$ cat config.mk
export PLATFORM = asap7
export DESIGN_NAME = sa_sequencer_flat
export DESIGN_NICKNAME = d
export VERILOG_FILES = /design/src/rtl/sa_sequencer_if.sv /design/src/rtl/sa_sequencer.sv /design/src/flat_wrapper.sv
export SDC_FILE = /design/constraint.sdc
export NUM_CORES = 1
export LEC_CHECK = 0
export ABC_AREA = 1
export ABC_CLOCK_PERIOD_IN_PS = 420
export BUFFER_PORTS_ARGS = -buffer_cell BUFx2_ASAP7_75t_R
export CAP_MARGIN = 5
export CORE_MARGIN = 1
export CORE_UTILIZATION = 42
export CORNER = TC
export CTS_BUF_LIST = BUFx8_ASAP7_75t_R
export DETAILED_ROUTE_END_ITERATION = 10
export PLACE_DENSITY_LB_ADDON = 0.15
export SKIP_LAST_GASP = 1
export SYNTH_ARGS = -nofsm -noshare
export SYNTH_HDL_FRONTEND = slang
export SYNTH_SLANG_ARGS = --single-unit
$ cat constraint.sdc
# times in ps, capacitances in fF
create_clock -name clk -period 420 [get_ports clk]
set_clock_uncertainty 20 [all_clocks]
set_input_delay 63 -clock clk [delete_from_list [all_inputs] [get_ports clk]]
set_output_delay 63 -clock clk [all_outputs]
set_load 0.5 [all_outputs]
$ cat src/rtl/sa_sequencer_if.sv
// Signal bundle between the host/array and sa_sequencer: pass control, read windows,
// host write gating and status. The sequencer takes the slave side.
`timescale 1ns/1ps
interface sa_sequencer_if #(
    parameter int AW = 5,
    parameter int CW = 4
);
    logic          i_start;
    logic          i_abort;
    logic [AW-1:0] i_top_start,  i_top_end;
    logic [AW-1:0] i_left_start, i_left_end;
    logic [AW-1:0] i_down_start, i_down_end;
    logic          i_host_top_wr_en;
    logic          i_host_left_wr_en;

    logic          o_top_wr_en;
    logic          o_left_wr_en;
    logic          o_wr_reject;
    logic [CW-1:0] o_ctrl_state;
    logic [AW-1:0] o_top_rd_start,  o_top_rd_end;
    logic [AW-1:0] o_left_rd_start, o_left_rd_end;
    logic [AW-1:0] o_down_rd_start, o_down_rd_end;
    logic          o_busy;
    logic          o_done;
    logic          o_cfg_err;

    modport slave (
        input  i_start, i_abort,
        input  i_top_start, i_top_end, i_left_start, i_left_end, i_down_start, i_down_end,
        input  i_host_top_wr_en, i_host_left_wr_en,
        output o_top_wr_en, o_left_wr_en, o_wr_reject, o_ctrl_state,
        output o_top_rd_start, o_top_rd_end, o_left_rd_start, o_left_rd_end,
        output o_down_rd_start, o_down_rd_end,
        output o_busy, o_done, o_cfg_err
    );

    modport master (
        output i_start, i_abort,
        output i_top_start, i_top_end, i_left_start, i_left_end, i_down_start, i_down_end,
        output i_host_top_wr_en, i_host_left_wr_en,
        input  o_top_wr_en, o_left_wr_en, o_wr_reject, o_ctrl_state,
        input  o_top_rd_start, o_top_rd_end, o_left_rd_start, o_left_rd_end,
        input  o_down_rd_start, o_down_rd_end,
        input  o_busy, o_done, o_cfg_err
    );
endinterface

$ cat src/rtl/sa_sequencer.sv
// Control sequencer for the systolic array: runs IDLE->WARMUP->STEADY->DRAIN->DONE per start,
// latches the SRAM read windows at start and blocks host operand writes while a pass runs.
`timescale 1ns/1ps
module sa_sequencer #(
    parameter int NUM_ROW              = 4,
    parameter int NUM_COL              = 4,
    parameter int LOG2_SRAM_BANK_DEPTH = 5,
    parameter int CTRL_WIDTH           = 4
) (
    input  logic          clk,
    input  logic          rst,
    sa_sequencer_if.slave bus
);
    localparam int AW        = LOG2_SRAM_BANK_DEPTH;
    localparam int DRAIN_LEN = NUM_ROW + NUM_COL - 1;
    localparam int CNT_W     = (AW + 1 > $clog2(DRAIN_LEN + 1)) ? AW + 1 : $clog2(DRAIN_LEN + 1);

    typedef enum logic [2:0] {
        IDLE   = 3'd0,
        WARMUP = 3'd1,
        STEADY = 3'd2,
        DRAIN  = 3'd3,
        DONE   = 3'd4
    } state_e;

    state_e         state_q;
    logic [CNT_W-1:0] cnt_q;
    logic [AW-1:0]  top_start_q,  top_end_q;
    logic [AW-1:0]  left_start_q, left_end_q;
    logic [AW-1:0]  down_start_q, down_end_q;
    logic           cfg_err_q;
    logic           wr_reject_q;

    logic           win_bad;
    logic           host_wr_any;
    logic           in_idle;
    logic [AW-1:0]  steady_last;

    assign win_bad = (bus.i_top_end  < bus.i_top_start)  ||
                     (bus.i_left_end < bus.i_left_start) ||
                     (bus.i_down_end < bus.i_down_start);
    assign host_wr_any = bus.i_host_top_wr_en | bus.i_host_left_wr_en;
    assign in_idle     = (state_q == IDLE);
    // K-1 never wraps because a latched window always has end >= start.
    assign steady_last = left_end_q - left_start_q;

    // NOTE: every register below uses <= so all state updates see the pre-edge values together.
    always_ff @(posedge clk or posedge rst) begin
        if (rst) begin
            state_q      <= IDLE;
            cnt_q        <= '0;
            top_start_q  <= '0;
            top_end_q    <= '0;
            left_start_q <= '0;
            left_end_q   <= '0;
            down_start_q <= '0;
            down_end_q   <= '0;
            cfg_err_q    <= 1'b0;
            wr_reject_q  <= 1'b0;
        end else begin
            cfg_err_q   <= 1'b0;
            wr_reject_q <= host_wr_any && !in_idle;
            if (!in_idle && bus.i_abort) begin
                state_q <= IDLE;
                cnt_q   <= '0;
            end else begin
                unique case (state_q)
                    IDLE: begin
                        if (bus.i_start) begin
                            if (win_bad) begin
                                cfg_err_q <= 1'b1;
                            end else begin
                                top_start_q  <= bus.i_top_start;
                                top_end_q    <= bus.i_top_end;
                                left_start_q <= bus.i_left_start;
                                left_end_q   <= bus.i_left_end;
                                down_start_q <= bus.i_down_start;
                                down_end_q   <= bus.i_down_end;
                                state_q      <= WARMUP;
                                cnt_q        <= CNT_W'(NUM_ROW - 1);
                            end
                        end
                    end
                    WARMUP: begin
                        if (cnt_q == '0) begin
                            state_q <= STEADY;
                            cnt_q   <= CNT_W'(steady_last);
                        end else begin
                            cnt_q <= cnt_q - CNT_W'(1);
                        end
                    end
                    STEADY: begin
                        if (cnt_q == '0) begin
                            state_q <= DRAIN;
                            cnt_q   <= CNT_W'(DRAIN_LEN - 1);
                        end else begin
                            cnt_q <= cnt_q - CNT_W'(1);
                        end
                    end
                    DRAIN: begin
                        if (cnt_q == '0) begin
                            state_q <= DONE;
                            cnt_q   <= '0;
                        end else begin
                            cnt_q <= cnt_q - CNT_W'(1);
                        end
                    end
                    DONE: begin
                        state_q <= IDLE;
                        cnt_q   <= '0;
                    end
                    default: begin
                        state_q <= IDLE;
                        cnt_q   <= '0;
                    end
                endcase
            end
        end
    end

    // Write gating also drops while rst is high so every output reads 0 during reset.
    assign bus.o_top_wr_en  = bus.i_host_top_wr_en  & in_idle & ~rst;
    assign bus.o_left_wr_en = bus.i_host_left_wr_en & in_idle & ~rst;
    assign bus.o_wr_reject  = wr_reject_q;
    assign bus.o_cfg_err    = cfg_err_q;
    assign bus.o_ctrl_state = CTRL_WIDTH'(state_q);
    assign bus.o_busy       = !in_idle;
    assign bus.o_done       = (state_q == DONE);

    assign bus.o_top_rd_start  = top_start_q;
    assign bus.o_top_rd_end    = top_end_q;
    assign bus.o_left_rd_start = left_start_q;
    assign bus.o_left_rd_end   = left_end_q;
    assign bus.o_down_rd_start = down_start_q;
    assign bus.o_down_rd_end   = down_end_q;
endmodule

$ cat src/flat_wrapper.sv
// flat-port wrapper written by rule: the top's interface ports become plain ports
module sa_sequencer_flat 
#(
    parameter int NUM_ROW              = 4,
    parameter int NUM_COL              = 4,
    parameter int LOG2_SRAM_BANK_DEPTH = 5,
    parameter int CTRL_WIDTH           = 4
)
  (clk, rst, bus_i_start, bus_i_abort, bus_i_top_start, bus_i_top_end, bus_i_left_start, bus_i_left_end, bus_i_down_start, bus_i_down_end, bus_i_host_top_wr_en, bus_i_host_left_wr_en, bus_o_top_wr_en, bus_o_left_wr_en, bus_o_wr_reject, bus_o_ctrl_state, bus_o_top_rd_start, bus_o_top_rd_end, bus_o_left_rd_start, bus_o_left_rd_end, bus_o_down_rd_start, bus_o_down_rd_end, bus_o_busy, bus_o_done, bus_o_cfg_err);
  sa_sequencer_if #(.AW((5)), .CW((4))) bus_i ();
  input  logic clk;
  input  logic rst;
  input wire logic [$bits(bus_i.i_start)-1:0] bus_i_start;
  input wire logic [$bits(bus_i.i_abort)-1:0] bus_i_abort;
  input wire logic [$bits(bus_i.i_top_start)-1:0] bus_i_top_start;
  input wire logic [$bits(bus_i.i_top_end)-1:0] bus_i_top_end;
  input wire logic [$bits(bus_i.i_left_start)-1:0] bus_i_left_start;
  input wire logic [$bits(bus_i.i_left_end)-1:0] bus_i_left_end;
  input wire logic [$bits(bus_i.i_down_start)-1:0] bus_i_down_start;
  input wire logic [$bits(bus_i.i_down_end)-1:0] bus_i_down_end;
  input wire logic [$bits(bus_i.i_host_top_wr_en)-1:0] bus_i_host_top_wr_en;
  input wire logic [$bits(bus_i.i_host_left_wr_en)-1:0] bus_i_host_left_wr_en;
  output wire logic [$bits(bus_i.o_top_wr_en)-1:0] bus_o_top_wr_en;
  output wire logic [$bits(bus_i.o_left_wr_en)-1:0] bus_o_left_wr_en;
  output wire logic [$bits(bus_i.o_wr_reject)-1:0] bus_o_wr_reject;
  output wire logic [$bits(bus_i.o_ctrl_state)-1:0] bus_o_ctrl_state;
  output wire logic [$bits(bus_i.o_top_rd_start)-1:0] bus_o_top_rd_start;
  output wire logic [$bits(bus_i.o_top_rd_end)-1:0] bus_o_top_rd_end;
  output wire logic [$bits(bus_i.o_left_rd_start)-1:0] bus_o_left_rd_start;
  output wire logic [$bits(bus_i.o_left_rd_end)-1:0] bus_o_left_rd_end;
  output wire logic [$bits(bus_i.o_down_rd_start)-1:0] bus_o_down_rd_start;
  output wire logic [$bits(bus_i.o_down_rd_end)-1:0] bus_o_down_rd_end;
  output wire logic [$bits(bus_i.o_busy)-1:0] bus_o_busy;
  output wire logic [$bits(bus_i.o_done)-1:0] bus_o_done;
  output wire logic [$bits(bus_i.o_cfg_err)-1:0] bus_o_cfg_err;
  assign bus_i.i_start = bus_i_start;
  assign bus_i.i_abort = bus_i_abort;
  assign bus_i.i_top_start = bus_i_top_start;
  assign bus_i.i_top_end = bus_i_top_end;
  assign bus_i.i_left_start = bus_i_left_start;
  assign bus_i.i_left_end = bus_i_left_end;
  assign bus_i.i_down_start = bus_i_down_start;
  assign bus_i.i_down_end = bus_i_down_end;
  assign bus_i.i_host_top_wr_en = bus_i_host_top_wr_en;
  assign bus_i.i_host_left_wr_en = bus_i_host_left_wr_en;
  assign bus_o_top_wr_en = bus_i.o_top_wr_en;
  assign bus_o_left_wr_en = bus_i.o_left_wr_en;
  assign bus_o_wr_reject = bus_i.o_wr_reject;
  assign bus_o_ctrl_state = bus_i.o_ctrl_state;
  assign bus_o_top_rd_start = bus_i.o_top_rd_start;
  assign bus_o_top_rd_end = bus_i.o_top_rd_end;
  assign bus_o_left_rd_start = bus_i.o_left_rd_start;
  assign bus_o_left_rd_end = bus_i.o_left_rd_end;
  assign bus_o_down_rd_start = bus_i.o_down_rd_start;
  assign bus_o_down_rd_end = bus_i.o_down_rd_end;
  assign bus_o_busy = bus_i.o_busy;
  assign bus_o_done = bus_i.o_done;
  assign bus_o_cfg_err = bus_i.o_cfg_err;
  sa_sequencer #(.NUM_ROW(NUM_ROW), .NUM_COL(NUM_COL), .LOG2_SRAM_BANK_DEPTH(LOG2_SRAM_BANK_DEPTH), .CTRL_WIDTH(CTRL_WIDTH)) u_core (.clk(clk), .rst(rst), .bus(bus_i));
endmodule
==> results.toml, run 1 <==
[outcome]
outcome = "finished clean"

[worst_setup_path]
timing.rr.start = "u_core.state_q[0]$_DFFE_PP0P_"
cp_data_arrival_time_ps = 252
cp-start-kind = "flip-flop"
crit_path_max_incr_delay_ps = 75
worstPathRequired_ps = 337
crit_type = "reg2out"
crit_slowest_cell = "DFFASRHQNx1"
path_max_fanout = 7
end_kind = "output port"
r2r_cells = 6
path_cells = "AND3x1 > INVx1 > BUFx2"
rrSetupSlack_ps = 96
regToRegEndpoint = "u_core.bus.o_down_rd_end[1]$_DFFE_PP0P_"

[synth]
avgSynthCellArea_um2 = 0.127
yosysWarningCount = 1
synth.area.top_cells = "DFFASRHQNx1 39%, NOR2x1 9.6%, INVx1 8.3%"
yosysTopAreaCell = "DFFASRHQNx1"
ys_seq_area_share_pct = 38.9
synth.top_cell.area_share_pct = 38.9
ys_ff_latch = 41
netlist_area_um2 = 40.0
synthCells = 315
synthDistinctLibCells = 30

[grt]
grt_pass1_vias = 2765
grt_pass1_wl_um = 1260
grt_max_degree = 42
grt_usage_pct = 7.07
overflow = 0

[power]
leakagePower_nw = 31.4
power.total_mw = 0.684
powerDensity_mw_per_mm2 = 13900
ir_drop_mv = 3.74

[clock_tree]
clockBufferDepth = 2
cts_resized = 0
htree_num_levels = 2
clkLatencyLatePin_ps = 49
clock-sinks = 41
cts_tree = "built"
numCtsBuffers = 5
root_buffer = "BUFx8"
cts_hold_buf = 0
clkTransAtPathRegs_ps = 19
cts_setup_buffers = 0

[routing]
vias_per_cell = 5.67
ant_nets = 0
wl_m4_um = 68
num_vias = 2837
wl_m3_um = 353
drcViolationCount = 0
wirelength_um = 768
dr.pass1.iters = 2
wl_m2_um = 304
wire_per_inst_um = 1.54
drtIter0Drc = 88

[timing]
final_max_slew_viol_count = 0
tns_ps = 0
slew_headroom_pct = 59.7
timing.final.crit_share_pct = 79.7
holdWs_ps = 18.3
hold_viol_final = 0
tightest_slew_ps = 129
rsz0062_at_grt = "no"
finalSetupViolations = 0
min_period_ps = 335
fmax_mhz = 2990
worst_slack_ps = 85.2

[layout]
mostFrequentLayoutCell = "INVx1"
drive_above_1_share_pct = 31.9
n_fill_cell = 544
area_growth_pct = 23.0
mostFrequentLayoutCells = "75 x INVx1, 74 x BUFx2, 44 x NOR2x1, 41 x DFFASRHQNx1, 41 x TIEHIx1"
final_util_pct = 53.5
fin_nets = 468
diodes = 0

[die]
io_pins = 76
core_area_um2 = 91.9
die_area_um2 = 138
die_w_um = 11.8
initial_utilization_pct = 43.5
fp-row-count = 35
chipHeight_um = 11.8

[min_path]
min_from = "bus_i_down_end[0]"
min_to = "u_core.bus.o_down_rd_end[0]$_DFFE_PP0P_"
hold_class = "in2reg"
hold_depth = 2

[place]
place_hpwl_um = 630
pre_cts_ws_ps = 75.0
globalplace.congestion = 0.550
io_buffers = 74

[run]
maxCapViolCount = 0
==> worst max path at each step <==
stage                                              from                                       to  cells past startpoint
after global routing      u_core.state_q[0]$_DFFE_PP0P_                               bus_o_busy                      3
after detailed placement            bus_i_left_start[3]  u_core.bus.o_left_rd_end[3]$_DFFE_PP0P_                     12
after global placement              bus_i_left_start[3]  u_core.bus.o_left_rd_end[3]$_DFFE_PP0P_                     12
after floorplan                                     rst                         bus_o_left_wr_en                      2
after CTS                 u_core.state_q[0]$_DFFE_PP0P_                               bus_o_busy                      3
final                     u_core.state_q[0]$_DFFE_PP0P_                               bus_o_busy                      3
==> metrics by stage <==
stage | area (um2) | instances
2_1_floorplan | 41.7 | 355
3_3_place_gp | 48.2 | 493
3_5_place_dp | 48.2 | 493
4_1_cts | 49.2 | 500
5_1_grt | 49.2 | 500
6_report | 49.2 | 500
==> sequential cells by signal (all words and copies together), names as in the netlist <==
register                    cells
u_core.bus.o_wr_reject          1
u_core.bus.o_top_rd_start       5
u_core.bus.o_top_rd_end         5
u_core.bus.o_left_rd_end        5
u_core.bus.o_down_rd_start      5
u_core.cnt_q                    6
u_core.state_q                  3
u_core.bus.o_cfg_err            1
u_core.bus.o_down_rd_end        5
u_core.bus.o_left_rd_start      5
==> cells by family (layout without fill, tap and decap cells) <==
group                    after synthesis  count (layout)  share of synthesized area, %
AND/OR/NAND/NOR                       99              99                          23.7
buffers and inverters                 89             164                          12.1
AO/OA/AOI/OAI                         74              74                          20.9
flip-flops                            41              41                          38.9
XOR/XNOR                               8               8                          3.21
adder cells (fa/ha/maj)                2               2                          1.02
other                                  2              42                         0.219
==> per-layer routing <==
layer | share of wire (%) | global-route usage, % | vias up
M2 | 40 | 15.3 | 1542
M5 | 5.3 | 2.72 | 0
M3 | 46 | 13.4 | 116
M7 | 0 | 0 | -
M1 | - | - | 1138
M6 | 0 | 0 | 0
M4 | 8.9 | 3.36 | 41
==> layout make-up <==
| cell class | instances | area [um2] | share of cell area, % |
|---|---|---|---|
| Inverter | 80 | 3.59 | 7.30 |
| Tie cell | 42 | 1.84 | 3.74 |
| Tap cell | 70 | 2.04 | 4.15 |
| Sequential cell | 41 | 15.5 | 31.6 |
| Clock buffer | 5 | 0.875 | 1.78 |
| Clock inverter | 2 | 0.131 | 0.267 |
| Timing Repair Buffer | 77 | 5.66 | 11.5 |
| Multi-Input combinational cell | 183 | 19.5 | 39.7 |
==> power by group <==
group / switching (mW) / internal (mW) / leakage (nW) / total [mW]
Clock: 0.0402 / 0.0422 / 1.32 / 0.0824
Combinational: 0.190 / 0.189 / 23.2 / 0.379
Sequential: 0.0357 / 0.187 / 6.90 / 0.222
Total: 0.266 / 0.418 / 31.4 / 0.684
==> synthesized netlist by cell type <==
cell type,number
FAx1,2
NAND2x1,33
INVx3,1
AO21x2,24
AND3x1,6
XOR2x2,7
OR2x2,1
BUFx2,3
TIEHIx1,1
OAI22x1,4
BUFx3,3
NOR3x2,1
NOR2x1,44
OR3x1,2
NAND3x1,3
OAI21x1,14
AO22x1,5
DFFASRHQNx1,41
TIELOx1,1
OA21x2,7
AOI21x1,7
BUFx12f,3
XNOR2x2,1
NAND2x2,4
INVx1,76
AND2x2,3
INVx2,3
AOI22x1,6
AO21x1,7
NOR3x1,2
==> worst max-delay path, delay by kind of cell (launching register included) <==
kind	cells	cell delay, ps
buf+inv	2	66
flops	1	75
simple gates	1	60
Note: power is estimated with default switching activity, not from simulation.
==> run 2: changes to the inputs <==
ABC_AREA = 0   (was 1)
ABC_CLOCK_PERIOD_IN_PS = 340   (was 420)
clock period = 340 ps   (was 420 ps; I/O delays follow)
==> results.toml, run 2 <==
[die]
initial_utilization_pct = 43.9
die_w_um = 11.5
io_pins = 76
core_area_um2 = 86.8
fp-row-count = 34
chipHeight_um = 11.5
die_area_um2 = 133

[layout]
largest_register_ffs = 6
mostFrequentLayoutCell = "BUFx2"
n_fill_cell = 496
diodes = 0
largest-register = "u_core.cnt_q"
mostFrequentLayoutCells = "74 x BUFx2, 60 x INVx1, 41 x DFFASRHQNx1, 41 x TIEHIx1, 36 x OR4x1"
drive_above_1_share_pct = 41.3
layoutNonFillerInstCount = 482
area_growth_pct = 28.1
fin_nets = 451

[routing]
drcViolationCount = 0
num_vias = 3130
drtIter0Drc = 68
wire_per_inst_um = 1.77
dr.pass1.iters = 3
ant_nets = 0
vias_per_cell = 6.49
wirelength_um = 852

[power]
leakagePower_nw = 34.6
powerDensity_mw_per_mm2 = 13600
ir_drop_mv = 4.28

[synth]
yosysWarningCount = 1
ys.flop_type = "DFFASRHQNx1"
avgSynthCellArea_um2 = 0.133
netlist_area_um2 = 38.1
yosys-top-cells-count = "60 x INVx1, 41 x DFFASRHQNx1, 36 x OR4x1"
ys_seq_area_share_pct = 40.8
synth.top_cell.area_share_pct = 40.8
synthArstFlopShare_pct = 100
ys_ff_latch = 41
yosysTopAreaCell = "DFFASRHQNx1"
synthDistinctLibCells = 40
synthCells = 286
synth.area.top_cells = "DFFASRHQNx1 41%, OR4x1 9.6%, OA21x2 9.1%"
synth_most_common_cell = "INVx1"

[timing]
fmax_mhz = 2810
final_max_slew_viol_count = 0
min_period_ps = 355
slew_headroom_pct = 60.3
worst_slack_ps = -15.5
timing.final.crit_share_pct = 105
tns_ps = -15.5
tightest_slew_ps = 127
hold_viol_final = 0
rsz0062_at_grt = "yes"
finalSetupViolations = 1

[place]
io_buffers = 74
place_hpwl_um = 671
dp.cells = 474
globalplace.congestion = 0.541

[clock_tree]
cts_hold_buf = 0
clkTransAtPathRegs_ps = 17
cts_tree = "built"
clock-sinks = 41
numCtsBuffers = 5
clockBufferDepth = 2
cts_resized = 0
root_buffer = "BUFx8"
htree_num_levels = 2
clkLatencyLatePin_ps = 48

[worst_setup_path]
worstPathRequired_ps = 350
cp-start-kind = "flip-flop"
path_max_fanout = 2
crit_type = "reg2reg"
end_kind = "flip-flop"
cp_data_arrival_time_ps = 365

[run]
maxCapViolCount = 0

[grt]
grt_pass1_wl_um = 1380
grt_usage_pct = 7.87
grt_pass1_vias = 2919
overflow = 0
grt_max_degree = 42

[outcome]
outcome = "finished, violations left"
violations = "negative setup slack"

[min_path]
hold_class = "in2reg"
## run 2: what timing repair did
| item | 4_1_cts | 5_1_grt |
|---|---|---|
| setup buffers | 1 | 0 |
| hold endpoints to repair | 0 | 0 |
| setup endpoints to repair | 1 | 3 |
| pin swaps | 3 | 6 |
| cloned | 0 | 0 |
## run 2: worst max-delay path: stages, from the launching register on
cell	delay, ps
DFFASRHQNx1	59
INVx1	13
AND2x2	26
FAx1	28
INVx1	19
FAx1	26
XNOR2x2	41
XNOR2x2	26
AO21x1	21
OR5x1	42
NAND3x1	15
## run 2: kinds of logic (layout without fill, tap and decap cells)
kind of cell / count (synthesis) / in the layout / synth area share, %
xor gates and xnor gates: 5 / 5 / 2.11
and+or+nand+nor: 89 / 89 / 23.6
AOI/OAI and AO/OA: 67 / 67 / 20.1
other: 2 / 42 / 0.230
buffers and inverters: 78 / 166 / 11.4
DFF: 41 / 41 / 40.8
adders and majority gates: 4 / 4 / 1.76
## run 2: path summary, 6_finish.rpt
check,slack (ps),start,endpoint,cells past startpoint
setup reg to reg,-15,u_core.bus.o_left_rd_start[0]$_DFFE_PP0P_,u_core.cnt_q[3]$_DFFE_PP0P_,10
max in group asynchronous,241,rst,u_core.cnt_q[3]$_DFFE_PP0P_,3
min in group asynchronous,25,rst,u_core.bus.o_down_rd_start[0]$_DFFE_PP0P_,3
hold reg to reg,51,u_core.bus.o_top_rd_end[4]$_DFFE_PP0P_,u_core.bus.o_top_rd_end[4]$_DFFE_PP0P_,2
setup / recovery,-15,u_core.bus.o_left_rd_start[0]$_DFFE_PP0P_,u_core.cnt_q[3]$_DFFE_PP0P_,10
hold / removal,7,bus_i_host_left_wr_en,u_core.bus.o_wr_reject$_DFF_PP0_,2
## run 2: power by group
part	internal (mW)	switching, mW
combinational	0.182	0.134
sequential	0.213	0.0252
clock	0.0616	0.0484
total	0.456	0.208
## run 2: area by class of cell
| cell class | instances | area [um2] | share of cell area (%) |
|---|---|---|---|
| Tap cell | 68 | 1.98 | 4.06 |
| Clock buffer | 6 | 1.05 | 2.15 |
| Clock inverter | 2 | 0.117 | 0.239 |
| Sequential cell | 41 | 15.5 | 31.9 |
| Inverter | 62 | 2.76 | 5.65 |
| Multi-Input combinational cell | 165 | 18.1 | 37.1 |
| Timing Repair Buffer | 96 | 7.38 | 15.1 |
| Tie cell | 42 | 1.84 | 3.77 |
## run 2: metal layers
layer	track usage, %	up-vias	routed length, um	share of wire [%]
M1	-	1200	-	-
M2	18.2	1670	329	39
M3	14.5	207	384	45
M4	2.72	53	85	10
M5	3.43	0	53	6.2
M6	0	0	0	0
M7	0	-	0	0
## run 2: through the flow
stage               instance area [um2]  hold WS [ps]  total power [mW]  utilization (%)  setup WS [ps]
global placement                   47.6          51.7             0.558             54.9          -18.1
CTS                                48.9          6.18             0.674             56.3          -17.8
global route                       48.8          5.79             0.692             56.2          -26.8
detailed placement                 47.6          51.9             0.561             54.9          -24.4
finish                             48.8          7.26             0.664             56.2          -15.5
floorplan                          39.8          41.5             0.458                -          -19.3
==> run 3: changes to the inputs <==
CAP_MARGIN = unset   (was 5)
CTS_BUF_LIST = unset   (was BUFx8_ASAP7_75t_R)
==> results.toml, run 3 (same netlist as run 2, synthesis figures left out) <==
[outcome]
outcome = "finished, violations left"
violations = "negative setup slack"

[timing]
slew_headroom_pct = 60.2
worst_slack_ps = -22.5
fmax_mhz = 2760
timing.final.crit_share_pct = 107
tightest_slew_ps = 127
min_period_ps = 362
hold_viol_final = 0
final_max_slew_viol_count = 0
tns_ps = -27.2
finalSetupViolations = 2
rsz0062_at_grt = "yes"

[run]
maxCapViolCount = 0

[die]
die_area_um2 = 133
initial_utilization_pct = 43.9
die_w_um = 11.5
fp-row-count = 34
core_area_um2 = 86.8
chipHeight_um = 11.5
io_pins = 76

[power]
pwr-share-comb_pct = 50.7
leakagePower_nw = 34.1
p_sw_mw = 0.207
power.total_mw = 0.631
p_int_mw = 0.425
ir_drop_mv = 4.50
powerDensity_mw_per_mm2 = 13000
seqPwrFrac_pct = 37.4
clkPwrFrac_pct = 11.9
p_sw_share_pct = 32.7

[place]
io_buffers = 74
globalplace.congestion = 0.541
place_hpwl_um = 671
pre_cts_ws_ps = -24.4

[worst_setup_path]
worstPathRequired_ps = 356
crit_type = "reg2reg"
cp_data_arrival_time_ps = 378
end_kind = "flip-flop"
path_max_fanout = 2
cp-start-kind = "flip-flop"

[grt]
grt_pass1_wl_um = 1370
grt_pass1_vias = 2922
grt_max_degree = 42
overflow = 0
grt_usage_pct = 7.86

[clock_tree]
clkLatencyLatePin_ps = 55
clockBufferDepth = 2
cts_tree = "built"
numCtsBuffers = 5
root_buffer = "BUFx2"
clkTransAtPathRegs_ps = 39
clock-sinks = 41
htree_num_levels = 2

[layout]
diodes = 0
mostFrequentLayoutCell = "BUFx2"
area_growth_pct = 27.5
mostFrequentLayoutCells = "82 x BUFx2, 59 x INVx1, 41 x DFFASRHQNx1, 41 x TIEHIx1, 36 x OR4x1"
drive_above_1_share_pct = 42.0
largest-register = "u_core.cnt_q"
fin_nets = 454
largest_register_ffs = 6

[routing]
vias_per_cell = 6.50
drcViolationCount = 0
wirelength_um = 855
wire_per_inst_um = 1.76
ant_nets = 0
dr.pass1.iters = 3
drtIter0Drc = 46
num_vias = 3154

[min_path]
hold_class = "in2reg"
-- run 3: cell count changes in the layout (fill, tap and decap cells not counted) --
cell,change
BUFx8,-5
BUFx3,+1
BUFx2,+8
INVx1,-1
-- run 3: path summary, 6_finish.rpt --
kind,startpoint,end,slack [ps],cells past startpoint
setup / recovery,u_core.bus.o_left_rd_start[0]$_DFFE_PP0P_,u_core.cnt_q[3]$_DFFE_PP0P_,-22,10
hold / removal,bus_i_host_top_wr_en,u_core.bus.o_wr_reject$_DFF_PP0_,12,3
setup reg to reg,u_core.bus.o_left_rd_start[0]$_DFFE_PP0P_,u_core.cnt_q[3]$_DFFE_PP0P_,-22,10
hold reg to reg,u_core.bus.o_top_rd_end[4]$_DFFE_PP0P_,u_core.bus.o_top_rd_end[4]$_DFFE_PP0P_,49,2
max in group asynchronous,rst,u_core.cnt_q[1]$_DFFE_PP0P_,249,3
min in group asynchronous,rst,u_core.bus.o_down_rd_start[0]$_DFFE_PP0P_,14,3
-- run 3: stage by stage --
step / instances / utilization, % / hold slack, ps / instance area, um2
5_1_grt: 485 / 55.9 / 6.68 / 48.5
2_1_floorplan: 326 / - / 41.5 / 39.8
4_1_cts: 485 / 55.9 / 8.06 / 48.5
6_report: 485 / 55.9 / 11.5 / 48.5
3_3_place_gp: 474 / 54.9 / 51.7 / 47.6
3_5_place_dp: 474 / 54.9 / 51.9 / 47.6
-- run 3: final cells by class --
type	count	area (um2)
clock buffers	7	0.612
repair buffers	99	7.61
clock inverters	1	0.0729
flip-flops and latches	41	15.5
inverters	62	2.76
tie cells	42	1.84
well taps	68	1.98
multi-input cells	165	18.1
fillers	505	38.2
-- run 3: power by group through the flow --
stage | Clock (mW) | Combinational (mW) | Sequential [mW]
6_report | 0.0751 | 0.320 | 0.236
5_1_grt | 0.0809 | 0.339 | 0.239
4_1_cts | 0.0776 | 0.324 | 0.236
3_5_place_dp | 0 | 0.319 | 0.242
3_3_place_gp | 0 | 0.318 | 0.241
2_1_floorplan | 0 | 0.215 | 0.242
-- run 3: per-layer routing --
metal  track usage [%]  vias to the layer above  part of all wire (%)  wire [um]
M1                   -                     1206                     -          -
M2                18.2                     1687                    39        333
M3                14.6                      209                    45        386
M4                2.57                       52                   9.6         82
M5                3.37                        0                   6.3         54
M6                   0                        0                     0          0
M7                   0                        -                     0          0
-- run 3: timing repair --
item	in CTS	in global routing
hold buffers	2	0
pin swaps	6	3
setup endpoints to repair	2	3
endpoints found under the hold margin	1	0
setup buffers	1	1
resized for setup	0	0
-- run 3: worst max-delay path: stages (launching register included) --
cell         delay [ps]
DFFASRHQNx1          66
INVx1                13
AND2x2               26
FAx1                 28
INVx1                19
FAx1                 26
XNOR2x2              41
XNOR2x2              26
AO21x1               21
OR5x1                42
NAND3x1              15
